**src/rtl/oka_12bit_seq_ctrl.sv**
```systemverilog
// Sequential 12-bit carry-less Karatsuba multiplier: one 6x6 carry-less core
// reused for the even, odd and cross-term products, recombined into a 23-bit result.

module oka_6bit (
  input  logic [5:0]  a,
  input  logic [5:0]  b,
  output logic [10:0] p
);
  always_comb begin
    p = '0;
    for (int i = 0; i < 6; i++) begin
      if (b[i]) p = p ^ ({5'b0, a} << i);
    end
  end
endmodule

module oka_12bit_seq_ctrl #(
  parameter int N = 12
) (
  input  logic           clk,
  input  logic           rst,
  input  logic           in_valid,
  output logic           in_ready,
  input  logic [N-1:0]   a_in,
  input  logic [N-1:0]   b_in,
  input  logic           flush,
  output logic           out_valid,
  input  logic           out_ready,
  output logic [2*N-2:0] y_out,
  output logic           busy
);
  localparam int HALF = N / 2;

  if (N != 12) begin : g_n_check
    $error("oka_12bit_seq_ctrl: N must be 12");
  end

  typedef enum logic [2:0] {
    IDLE  = 3'd0,
    MUL_E = 3'd1,
    MUL_O = 3'd2,
    MUL_X = 3'd3,
    DONE  = 3'd4
  } state_t;

  state_t              state;
  logic [N-1:0]        a_r, b_r;
  logic [2*HALF-2:0]   pe_r, po_r, core_p;
  logic [2*N-2:0]      y_r;
  logic [HALF-1:0]     ae, ao, be, bo, core_a, core_b;

  // Interleave each 11-bit half product onto the even bit positions.
  function automatic logic [2*(2*HALF-1)-2:0] spr(input logic [2*HALF-2:0] p);
    logic [2*(2*HALF-1)-2:0] r;
    r = '0;
    for (int i = 0; i < 2*HALF-1; i++) r[2*i] = p[i];
    return r;
  endfunction

  // The cross term Pe^Po^Px equals ae*bo ^ ao*be and lands on the odd bits.
  function automatic logic [2*N-2:0] recombine(input logic [2*HALF-2:0] pe,
                                               input logic [2*HALF-2:0] po,
                                               input logic [2*HALF-2:0] px);
    return {2'b00, spr(pe)} ^ {spr(po), 2'b00} ^ {1'b0, spr(pe ^ po ^ px), 1'b0};
  endfunction

  always_comb begin
    for (int i = 0; i < HALF; i++) begin
      ae[i] = a_r[2*i];
      ao[i] = a_r[2*i+1];
      be[i] = b_r[2*i];
      bo[i] = b_r[2*i+1];
    end
  end

  always_comb begin
    core_a = '0;
    core_b = '0;
    case (state)
      MUL_E:   begin core_a = ae;      core_b = be;      end
      MUL_O:   begin core_a = ao;      core_b = bo;      end
      MUL_X:   begin core_a = ae ^ ao; core_b = be ^ bo; end
      default: begin core_a = '0;      core_b = '0;      end
    endcase
  end

  oka_6bit u_core (
    .a (core_a),
    .b (core_b),
    .p (core_p)
  );

  always_ff @(posedge clk or posedge rst) begin
    if (rst) begin
      state <= IDLE;
      a_r   <= '0;
      b_r   <= '0;
      pe_r  <= '0;
      po_r  <= '0;
      y_r   <= '0;
    end else if (flush) begin
      state <= IDLE;
    end else begin
      case (state)
        IDLE: begin
          if (in_valid) begin
            a_r   <= a_in;
            b_r   <= b_in;
            state <= MUL_E;
          end
        end
        MUL_E: begin
          pe_r  <= core_p;
          state <= MUL_O;
        end
        MUL_O: begin
          po_r  <= core_p;
          state <= MUL_X;
        end
        MUL_X: begin
          y_r   <= recombine(pe_r, po_r, core_p);
          state <= DONE;
        end
        DONE: begin
          if (out_ready) state <= IDLE;
        end
        default: state <= IDLE;
      endcase
    end
  end

  assign in_ready  = (state == IDLE) && !flush;
  assign busy      = (state != IDLE);
  assign out_valid = (state == DONE);
  assign y_out     = out_valid ? y_r : '0;

endmodule
```
**config.mk**
```make
export PLATFORM = ihp-sg13g2
export DESIGN_NAME = oka_12bit_seq_ctrl
export DESIGN_NICKNAME = d
export VERILOG_FILES = /design/src/rtl/oka_12bit_seq_ctrl.sv
export SDC_FILE = /design/constraint.sdc
export NUM_CORES = 1
export LEC_CHECK = 0
export BUFFER_PORTS_ARGS = -buffer_cell sg13g2_buf_1
export CAP_MARGIN = 20
export CORE_MARGIN = 20
export CORE_UTILIZATION = 50
export CTS_BUF_LIST = sg13g2_buf_2
export DETAILED_ROUTE_END_ITERATION = 10
export GPL_TIMING_DRIVEN = 0
export PLACE_DENSITY = 0.72
export SLEW_MARGIN = 20
export SYNTH_ARGS = -nofsm -noshare
export SYNTH_HDL_FRONTEND = slang
export SYNTH_HIERARCHICAL = 1
export SYNTH_SLANG_ARGS = --single-unit
```
**constraint.sdc**
```tcl
create_clock -name clk -period 2.75 [get_ports clk]
set_input_delay 0.4125 -clock clk [delete_from_list [all_inputs] [get_ports clk]]
set_output_delay 0.4125 -clock clk [all_outputs]
set_load 0.02 [all_outputs]
```
==> impl_metrics.py, run 1 <==
metrics = {
    "setup_path": {
        "critPathLaunchType": "register",
        "r2r-start": "state[1]$_DFFE_PP0P_",
        "crit_path_end": "y_r[13]$_DFFE_PP0P_",
        "worst-path-max-fanout": 8,
        "required_ns": 2.96,
        "startpoint": "state[1]$_DFFE_PP0P_",
        "crit_type": "register to register",
        "reg2reg_to": "y_r[13]$_DFFE_PP0P_",
        "arrival_ns": 2.41,
        "rrSetupSlack_ns": 0.55,
        "endpoint_kind": "register",
        "r2r_cells": 14,
    },
    "timing": {
        "maxSlewViolCount": 0,
        "setup_viol": 0,
        "drv_fanout": 1,
        "setup_tns_ns": 0,
        "skew_ns": 0.00921,
        "worst_pin_slew_ns": 0.336,
        "hold_viol_final": 0,
        "fmax_ghz": 0.455,
        "fin_crit_ns": 2.20,
        "grt_setup_unrepaired": "false",
        "period_share_pct": 79.9,
        "slew_headroom_pct": 86.6,
    },
    "clock_network": {
        "clock_latency_ns": 0.33,
        "numClockSinks": 72,
        "cts_tree": "built",
        "cts_hold_buf": 0,
        "cts_buffers": 17,
        "cts_root_buf": "buf_2",
        "clk_pin_slew_ns": 0.07,
        "postCtsSetupBuffers": 0,
        "h-tree-depth": 4,
        "cts_resized": 0,
        "cts_buffer_depth": 2,
    },
    "synthesis": {
        "synth_cell_types": 21,
        "synth_top_area_share_pct": 50.9,
        "synthTopCellsByArea": "dfrbpq_1, mux2_1, xnor2_1",
        "synth_nets": 366,
        "synth-seq-cells": 72,
        "yosysSeqAreaShare_pct": 50.9,
        "yosysTopAreaCell": "dfrbpq_1",
        "synth_area_um2": 6940,
        "yosysWarnings": 4,
        "syn_inst": 337,
        "synth_area_per_cell_um2": 20.6,
    },
    "pwr": {
        "p_switching_uw": 536,
        "switching_share_pct": 19.9,
        "leakagePower_uw": 0.392,
        "p_int_uw": 2160,
        "power_frac_seq_pct": 69.1,
        "ir_drop_v": 0.00588,
        "power_density_nw_per_um2": 349,
        "clock_power_share_pct": 13.4,
        "p_total_uw": 2700,
        "combPwrFrac_pct": 17.6,
    },
    "die": {
        "die_w_um": 158,
        "core_area_um2": 13300,
        "row_count": 30,
        "tap-cell-count": 0,
        "io_pins": 55,
        "initial_utilization_pct": 52.0,
        "die-area_um2": 24900,
        "fp.dieH_um": 158,
    },
    "grt": {
        "grt_pass1_vias": 2703,
        "grt_use_total_pct": 6.28,
        "grt_max_degree": 17,
        "grt_pass1_wl_um": 17300,
        "antenna_found_initial": 0,
        "grt.overflow.total": 0,
    },
    "finish": {
        "area_growth_pct": 11.2,
        "final_common_cell": "buf_1",
        "antenna_cells": 0,
        "drive_gt1_share_pct": 8.60,
        "nets": 465,
        "final_cell_mix": "buf_1, dfrbpq_1, mux2_1, nand2_1, xnor2_1",
        "stdcell_area_um2": 7710,
    },
    "drt": {
        "drt_iter0_markers": 96,
        "vias_per_cell": 5.59,
        "wl_metal3_um": 5030,
        "metal2Wirelength_um": 5780,
        "wl_metal4_um": 36,
        "ant_nets": 0,
        "vias": 2470,
        "drc": 0,
        "drt_first_pass_iters": 4,
        "routed_wl_um": 10800,
        "routedWlPerCell_um": 24.5,
    },
    "flow_run": {
        "drv_cap": 0,
    },
    "placed_design": {
        "placed_area_um2": 7520,
        "portBuffers": 54,
        "dp_hpwl_um": 8650,
        "place.gp.congestion": 0.523,
    },
    "status": {
        "violations": "fanout limit",
        "status": "finished, violations left",
    },
    "worst_hold_path": {
        "hold_class": "input port to register",
    },
}
## synthesized netlist by cell type
cell and instances:
nor3_2 1, nand3b_1 3, nand2_2 7, mux2_1 69, and2_1 26, nor2_1 14, xor2_1 19, nand2b_1 1
xnor2_1 50, nand2_1 54, nor2_2 1, buf_1 4, o21ai_1 1, a21oi_1 1, dfrbpq_1 72, or2_1 1
buf_4 1, buf_2 4, buf_8 6, nor4_2 1, inv_1 1
## kinds of logic after synthesis
| family | synth area share (%) |
|---|---|
| simple gates | 13.1 |
| xor+xnor | 14.4 |
| buf+inv | 3.27 |
| mux | 18.0 |
| compound gates | 0.262 |
| flops | 50.9 |
## cell type report
class,instances,area (µm²)
Multi-Input combinational cell,249,3180
Fill cell,710,5620
Clock buffer,17,154
Clock inverter,8,43.5
Inverter,1,5.44
Sequential cell,72,3530
Buffer,15,221
Timing Repair Buffer,80,581
## worst min-delay path by stage
stage / endpoint / slack (ns) / cells past startpoint / start
2_1_floorplan: y_r[0]$_DFFE_PP0P_ / 0.30 / 1 / y_r[0]$_DFFE_PP0P_
3_3_place_gp: y_r[17]$_DFFE_PP0P_ / 0.31 / 1 / y_r[17]$_DFFE_PP0P_
3_5_place_dp: y_r[4]$_DFFE_PP0P_ / 0.31 / 1 / y_r[4]$_DFFE_PP0P_
4_1_cts: b_r[6]$_DFFE_PP0P_ / 0.25 / 2 / b_in[6]
5_1_grt: b_r[6]$_DFFE_PP0P_ / 0.22 / 2 / b_in[6]
6_report: b_r[6]$_DFFE_PP0P_ / 0.27 / 2 / b_in[6]
## metrics by stage
stage               utilization, %  setup WS, ns  hold WS [ns]  instances
finish                        57.9         0.553         0.267        442
detailed placement            56.4         0.558         0.309        417
global route                  57.9         0.318         0.216        442
CTS                           57.9         0.528         0.250        442
global placement              55.0         0.388         0.307        391
floorplan                        -         0.875         0.298        337
## sequential cells by signal, indices dropped and copies added (netlist names)
register  flops
po_r         11
state         3
a_r          12
y_r          23
pe_r         11
b_r          12
## layer usage
layer	part of all wire, %	track usage (%)
Metal2	53	15.3
Metal3	46	10.4
Metal4	0.33	0
Metal5	0	0
## worst max-delay path, cell delays in order (launching register included)
cell,delay [ns]
dfrbpq_1,0.20
buf_8,0.08
buf_1,0.16
buf_1,0.16
buf_1,0.19
nand2_1,0.09
xnor2_1,0.12
nor2_1,0.24
nand2_2,0.11
xor2_1,0.12
xnor2_1,0.11
xnor2_1,0.16
xnor2_1,0.14
xnor2_1,0.11
mux2_1,0.10
## power groups by stage
stage | combinational [µW] | clock, µW | sequential, µW
finish | 474 | 360 | 1860
global route | 523 | 413 | 1880
CTS | 477 | 372 | 1870
detailed placement | 475 | 0 | 1890
global placement | 454 | 0 | 1890
floorplan | 398 | 0 | 1860
No activity file was read; power rests on OpenSTA's default activity.
==> run 2: changes to the inputs <==
--- a/config.mk
+++ b/config.mk
@@ -5,6 +5,7 @@
 export SDC_FILE = /design/constraint.sdc
 export NUM_CORES = 1
 export LEC_CHECK = 0
+export ABC_AREA = 1
 export BUFFER_PORTS_ARGS = -buffer_cell sg13g2_buf_1
 export CAP_MARGIN = 20
 export CORE_MARGIN = 20
@@ -12,7 +13,7 @@
 export CTS_BUF_LIST = sg13g2_buf_2
 export DETAILED_ROUTE_END_ITERATION = 10
 export GPL_TIMING_DRIVEN = 0
-export PLACE_DENSITY = 0.72
+export PLACE_DENSITY = 0.71
 export SLEW_MARGIN = 20
 export SYNTH_ARGS = -nofsm -noshare
 export SYNTH_HDL_FRONTEND = slang
==> constraint.sdc (replaced) <==
create_clock -name clk -period 2.3 [get_ports clk]
set_input_delay 0.345 -clock clk [delete_from_list [all_inputs] [get_ports clk]]
set_output_delay 0.345 -clock clk [all_outputs]
set_load 0.02 [all_outputs]
==> run 2 against run 1 <==
Die area rose by 7.5%. The run still ends with fanout limit unresolved. Register-to-register slack worse by 0.37 ns. Highest routed layer is now Metal5. Critical endpoint is now y_r[11]$_DFFE_PP0P_. Critical path type unchanged. Clock power is 24% higher. Largest cell class unchanged.
==> impl_metrics.py, run 2 <==
metrics = {
    "grt": {
        "grt_pass1_vias": 3754,
        "grt_pass1_wl_um": 23700,
        "antenna_found_initial": 0,
        "grt.overflow.total": 0,
        "grt_use_total_pct": 7.76,
        "grt_max_degree": 17,
    },
    "clock_network": {
        "clk_pin_slew_ns": 0.07,
        "cts_buffer_depth": 2,
        "cts_hold_buf": 0,
        "clock_latency_ns": 0.34,
        "cts_root_buf": "buf_2",
        "h-tree-depth": 4,
        "cts_buffers": 17,
        "postCtsSetupBuffers": 0,
        "cts_tree": "built",
        "numClockSinks": 72,
    },
    "setup_path": {
        "required_ns": 2.53,
        "rrSetupSlack_ns": 0.19,
        "r2r-start": "state[1]$_DFFE_PP0P_",
        "crit_top_cell": "nand2_1",
        "r2r_cells": 17,
        "reg2reg_to": "y_r[11]$_DFFE_PP0P_",
        "critical-path-top-delay-family": "simple AND/OR/NAND/NOR gates",
        "critPathLaunchType": "register",
        "critical_path_buf_inv_count": 4,
        "cp_slowest_cell": "nor3_1",
        "crit_type": "register to register",
        "crit_chain": "buf_1 > buf_1 > nand2_1 > o21ai_1 > inv_1 > nor3_1 > nand2_2 > xnor2_1 > nand2_2 > nand3_1 > nand2_1 > inv_1 > nand2_1 > nand2_1 > nand2_1 > nand3_1 > nand2_1",
        "arrival_ns": 2.34,
        "critPathMaxStageDelay_ns": 0.36,
        "worst-path-max-fanout": 8,
        "endpoint_kind": "register",
    },
    "drt": {
        "ant_nets": 0,
        "routed_wl_um": 14600,
        "routedWlPerCell_um": 21.9,
        "drt_first_pass_iters": 4,
        "vias": 3656,
        "drc": 0,
        "drt_iter0_markers": 164,
        "vias_per_cell": 5.48,
    },
    "timing": {
        "period_share_pct": 91.8,
        "maxSlewViolCount": 0,
        "fmax_ghz": 0.473,
        "grt_setup_unrepaired": "false",
        "holdWs_ns": 0.173,
        "hold_viol_final": 0,
        "fin_crit_ns": 2.11,
        "worst_pin_slew_ns": 0.492,
        "slew_headroom_pct": 80.4,
        "skew_ns": 0.0107,
        "drv_fanout": 1,
        "setup_viol": 0,
    },
    "finish": {
        "drive_gt1_share_pct": 9.90,
        "stdcell_area_um2": 8490,
        "final_common_cell": "nand2_1",
        "fin_cells": 667,
        "antenna_cells": 0,
        "area_growth_pct": 11.2,
        "largest_reg_flops": 23,
        "utilization_pct": 58.8,
        "final_cell_mix": "nand2_1, buf_1, inv_1, dfrbpq_1, o21ai_1",
        "reg_top3": "y_r (23), a_r (12), b_r (12)",
        "largest-register": "y_r",
        "nets": 690,
    },
    "synthesis": {
        "synth-xor-area-share_pct": 6.65,
        "synth-simple-area-share_pct": 29.2,
        "synth_comb_area_leader": "simple AND/OR/NAND/NOR gates",
        "synth_top_area_share_pct": 46.2,
        "synth-compound-area-share_pct": 8.56,
        "yosys-top-cells-count": "nand2_1, inv_1, dfrbpq_1",
        "synthTopCellsByArea": "dfrbpq_1, nand2_1, o21ai_1",
        "yosysTopAreaCell": "dfrbpq_1",
        "yosysSeqAreaShare_pct": 46.2,
        "synth-seq-cells": 72,
        "muxShareOfSynthArea_pct": 0,
        "synth_cell_types": 21,
        "synth_nets": 585,
        "syn_inst": 556,
        "yosysWarnings": 4,
        "synth_most_common_cell": "nand2_1",
        "synth_area_um2": 7630,
        "ys.flop_type": "dfrbpq_1",
        "synth_area_per_cell_um2": 13.7,
    },
    "placed_design": {
        "dp.cells": 642,
        "place.gp.congestion": 0.493,
        "placed_area_um2": 8260,
        "dp_hpwl_um": 11600,
        "portBuffers": 54,
    },
    "pwr": {
        "leakagePower_uw": 0.407,
        "ir_drop_v": 0.00986,
        "power_density_nw_per_um2": 443,
    },
    "flow_run": {
        "drv_cap": 0,
    },
    "worst_hold_path": {
        "hold_path_depth": 3,
        "holdPathEnd": "a_r[5]$_DFFE_PP0P_",
        "hold_class": "input port to register",
        "hp-start": "a_in[5]",
    },
    "die": {
        "row_count": 31,
        "io_pins": 55,
        "tap-cell-count": 0,
        "initial_utilization_pct": 52.8,
        "fp.dieH_um": 164,
        "die_w_um": 164,
        "core_area_um2": 14500,
        "die-area_um2": 26800,
    },
    "status": {
        "violations": "fanout limit",
        "status": "finished, violations left",
    },
}
==> run 2: what timing repair did <==
action / 4_1_cts / 5_1_grt
resized for setup: 0 / 5
endpoints found under the hold margin: 0 / 0
endpoints found under the setup margin: 0 / 5
==> run 2: cell families after synthesis <==
kind of cell | after synthesis
flip-flops | 72
AND/OR/NAND/NOR | 275
AO/OA/AOI/OAI | 72
XOR/XNOR | 35
buffers and inverters | 102
==> run 2: worst max path at each step <==
| stage | from | slack [ns] | cells past startpoint | end |
|---|---|---|---|---|
| 2_1_floorplan | rst | 0.49 | 1 | a_r[0]$_DFFE_PP0P_ |
| 3_3_place_gp | rst | -0.05 | 2 | po_r[2]$_DFFE_PP0P_ |
| 3_5_place_dp | state[1]$_DFFE_PP0P_ | 0.16 | 17 | y_r[13]$_DFFE_PP0P_ |
| 4_1_cts | state[1]$_DFFE_PP0P_ | 0.12 | 17 | y_r[13]$_DFFE_PP0P_ |
| 5_1_grt | state[1]$_DFFE_PP0P_ | 0.03 | 18 | y_r[11]$_DFFE_PP0P_ |
| 6_report | state[1]$_DFFE_PP0P_ | 0.19 | 17 | y_r[11]$_DFFE_PP0P_ |
==> run 2: area by class of cell <==
class                           count  area (µm²)
Buffer                             22         278
Clock buffer                       17         154
Clock inverter                      8        43.5
Fill cell                         809        5960
Inverter                           80         443
Multi-Input combinational cell    382        3420
Sequential cell                    72        3530
Timing Repair Buffer               86         624
==> run 2: report_power, final <==
group          internal, µW  total [µW]  switching (µW)
combinational           397         933             536
clock                   154         448             293
sequential             2220        2380             168
total                  2770        3760             997
==> run 2: routing by layer <==
layer	vias up	GRT usage (%)	routed length (µm)
Metal3	58	11.6	6190
Metal5	-	0	43
Metal2	1602	20.5	8160
Metal1	1989	-	-
Metal4	7	0	247
==> run 2: worst register-to-register path, delay by kind of cell (launching register included) <==
kind                   cells  stage delay, ns
AND/OR/NAND/NOR           11            1.07
buffers and inverters      4            0.45
flip-flops                 1            0.28
XOR/XNOR                   1            0.13
AO/OA/AOI/OAI              1            0.06
==> run 2: per-stage QoR <==
stage / power [µW] / setup slack (ns) / TNS, ns
final: 3760 / 0.188 / 0
after global routing: 3970 / 0.0280 / 0
after CTS: 3770 / 0.117 / 0
after detailed placement: 3340 / 0.155 / 0
after global placement: 3280 / -0.0501 / -2.69
after floorplan: 3110 / 0.493 / 0
==> run 3: changes to the inputs <==
--- a/config.mk
+++ b/config.mk
@@ -5,7 +5,7 @@
 export SDC_FILE = /design/constraint.sdc
 export NUM_CORES = 1
 export LEC_CHECK = 0
-export ABC_AREA = 1
+export ABC_AREA = 0
 export BUFFER_PORTS_ARGS = -buffer_cell sg13g2_buf_1
 export CAP_MARGIN = 20
 export CORE_MARGIN = 20
@@ -13,7 +13,7 @@
 export CTS_BUF_LIST = sg13g2_buf_2
 export DETAILED_ROUTE_END_ITERATION = 10
 export GPL_TIMING_DRIVEN = 0
-export PLACE_DENSITY = 0.71
+export PLACE_DENSITY = 0.72
 export SLEW_MARGIN = 20
 export SYNTH_ARGS = -nofsm -noshare
 export SYNTH_HDL_FRONTEND = slang
==> run 3 against run 2 <==
The run still ends with fanout limit unresolved. Worst setup slack better by 0.020 ns. Via count is 33% lower. Wire length fell by 26%. Die area shrank 6.9%. Sequential power fell by 6%. Critical path depth decreased by 3. Non-clock buffer count down 13. Combinational power fell by 39%. Sequential cell count unchanged. Global-route usage decreased by 1.5 points. Critical path type unchanged. Critical endpoint is now y_r[13]$_DFFE_PP0P_. Largest cell class unchanged. Largest power group unchanged.
==> impl_metrics.py, run 3 (synthesis results as in run 1) <==
metrics = {
    "die": {
        "io_pins": 55,
        "die-area_um2": 24900,
        "fp.dieH_um": 158,
        "initial_utilization_pct": 52.0,
        "row_count": 30,
        "die_w_um": 158,
        "tap-cell-count": 0,
        "core_area_um2": 13300,
    },
    "placed_design": {
        "place.gp.congestion": 0.523,
        "portBuffers": 54,
        "pre_cts_slack_ns": 0.108,
        "dp_hpwl_um": 8650,
    },
    "finish": {
        "final_cell_mix": "buf_1, dfrbpq_1, mux2_1, nand2_1, xnor2_1",
        "area_growth_pct": 11.6,
        "reg_top3": "y_r (23), a_r (12), b_r (12)",
        "largest-register": "y_r",
        "final_common_cell": "buf_1",
        "drive_gt1_share_pct": 10.4,
        "nets": 465,
        "largest_reg_flops": 23,
        "antenna_cells": 0,
    },
    "grt": {
        "grt_pass1_wl_um": 17300,
        "antenna_found_initial": 0,
        "grt_use_total_pct": 6.28,
        "grt.overflow.total": 0,
        "grt_pass1_vias": 2703,
        "grt_max_degree": 17,
    },
    "clock_network": {
        "cts_root_buf": "buf_2",
        "h-tree-depth": 4,
        "cts_buffers": 17,
        "cts_buffer_depth": 2,
        "numClockSinks": 72,
        "postCtsSetupBuffers": 0,
        "cts_hold_buf": 0,
        "clk_pin_slew_ns": 0.06,
        "cts_resized": 0,
        "clock_latency_ns": 0.32,
        "cts_tree": "built",
    },
    "timing": {
        "fin_crit_ns": 2.09,
        "worst_pin_slew_ns": 0.330,
        "setup_ws_ns": 0.208,
        "maxSlewViolCount": 0,
        "slew_headroom_pct": 86.9,
        "skew_ns": 0.00868,
        "hold_viol_final": 0,
        "setup_viol": 0,
        "setup_tns_ns": 0,
        "grt_setup_unrepaired": "false",
        "fmax_ghz": 0.478,
        "period_share_pct": 91.0,
        "drv_fanout": 1,
    },
    "drt": {
        "top_layer": "Metal4",
        "drc": 0,
        "wl_metal3_um": 5010,
        "drt_first_pass_iters": 4,
        "routed_wl_um": 10900,
        "metal2Wirelength_um": 5780,
        "ant_nets": 0,
        "drt_iter0_markers": 92,
        "vias": 2454,
        "wl_metal4_um": 76,
        "routedWlPerCell_um": 24.6,
        "vias_per_cell": 5.55,
    },
    "pwr": {
        "leakagePower_uw": 0.391,
        "power_density_nw_per_um2": 417,
        "ir_drop_v": 0.00702,
    },
    "setup_path": {
        "critPathLaunchType": "register",
        "worst-path-max-fanout": 8,
        "arrival_ns": 2.30,
        "required_ns": 2.51,
        "endpoint_kind": "register",
        "crit_type": "register to register",
    },
    "status": {
        "violations": "fanout limit",
        "status": "finished, violations left",
    },
    "flow_run": {
        "drv_cap": 0,
    },
    "worst_hold_path": {
        "hold_class": "input port to register",
    },
}
-- run 3: changes by cell type in the layout (fill, tap and decap cells not counted), sizes merged, moves of 13 or more --
cell / change
buf: -13
nand3: -28
nor2b: -23
inv: -79
xnor2: +27
mux2: +69
o21ai: -55
and2: +26
nand2: -121
nor3: -20
a21oi: -15
-- run 3: metal layers --
metal   global-route usage (%)  vias to the layer above
Metal5                       0                        -
Metal2                    15.3                     1086
Metal1                       -                     1352
Metal3                    10.4                       16
Metal4                       0                        0
-- run 3: critical path, cell delays in order, from the launching register on --
cell and delay [ns]:
dfrbpq_1 0.21, buf_8 0.08, buf_1 0.17, buf_1 0.14, buf_1 0.19, nand2_1 0.10
xnor2_1 0.14, nor2_2 0.15, nand2_2 0.07, xor2_1 0.12, xnor2_1 0.11, xnor2_1 0.16
xnor2_1 0.14, xnor2_1 0.11, mux2_1 0.10
-- run 3: area by class of cell --
| type | count | area [µm²] |
|---|---|---|
| Fill cell | 707 | 5590 |
| Sequential cell | 72 | 3530 |
| Multi-Input combinational cell | 249 | 3210 |
| Timing Repair Buffer | 80 | 582 |
| Buffer | 15 | 221 |
| Clock buffer | 17 | 154 |
| Clock inverter | 8 | 43.5 |
| Inverter | 1 | 5.44 |
-- run 3: final timing paths --
path | slack (ns) | cells past startpoint | from | to
hold reg to reg | 0.32 | 1 | y_r[16]$_DFFE_PP0P_ | y_r[16]$_DFFE_PP0P_
min in group asynchronous | 0.40 | 3 | rst | a_r[10]$_DFFE_PP0P_
hold / removal | 0.20 | 2 | b_in[6] | b_r[6]$_DFFE_PP0P_
setup / recovery | 0.21 | 14 | state[0]$_DFFE_PP0P_ | y_r[13]$_DFFE_PP0P_
setup reg to reg | 0.21 | 14 | state[0]$_DFFE_PP0P_ | y_r[13]$_DFFE_PP0P_
max in group asynchronous | 1.39 | 5 | rst | y_r[22]$_DFFE_PP0P_
-- run 3: power breakdown --
group,internal [µW],switching [µW],total (µW)
Clock,154,277,431
Sequential,2100,128,2230
Combinational,333,239,572
Total,2580,643,3230
-- run 3: metrics by stage --
stage | cells | area [µm²] | utilization [%] | total power (µW) | hold slack, ns
global route | 442 | 7740 | 58.1 | 3370 | 0.148
finish | 442 | 7740 | 58.1 | 3230 | 0.202
CTS | 442 | 7710 | 57.9 | 3250 | 0.182
floorplan | 337 | 6940 | - | 2700 | 0.298
global placement | 391 | 7330 | 55.0 | 2800 | 0.307
detailed placement | 417 | 7520 | 56.4 | 2830 | 0.309
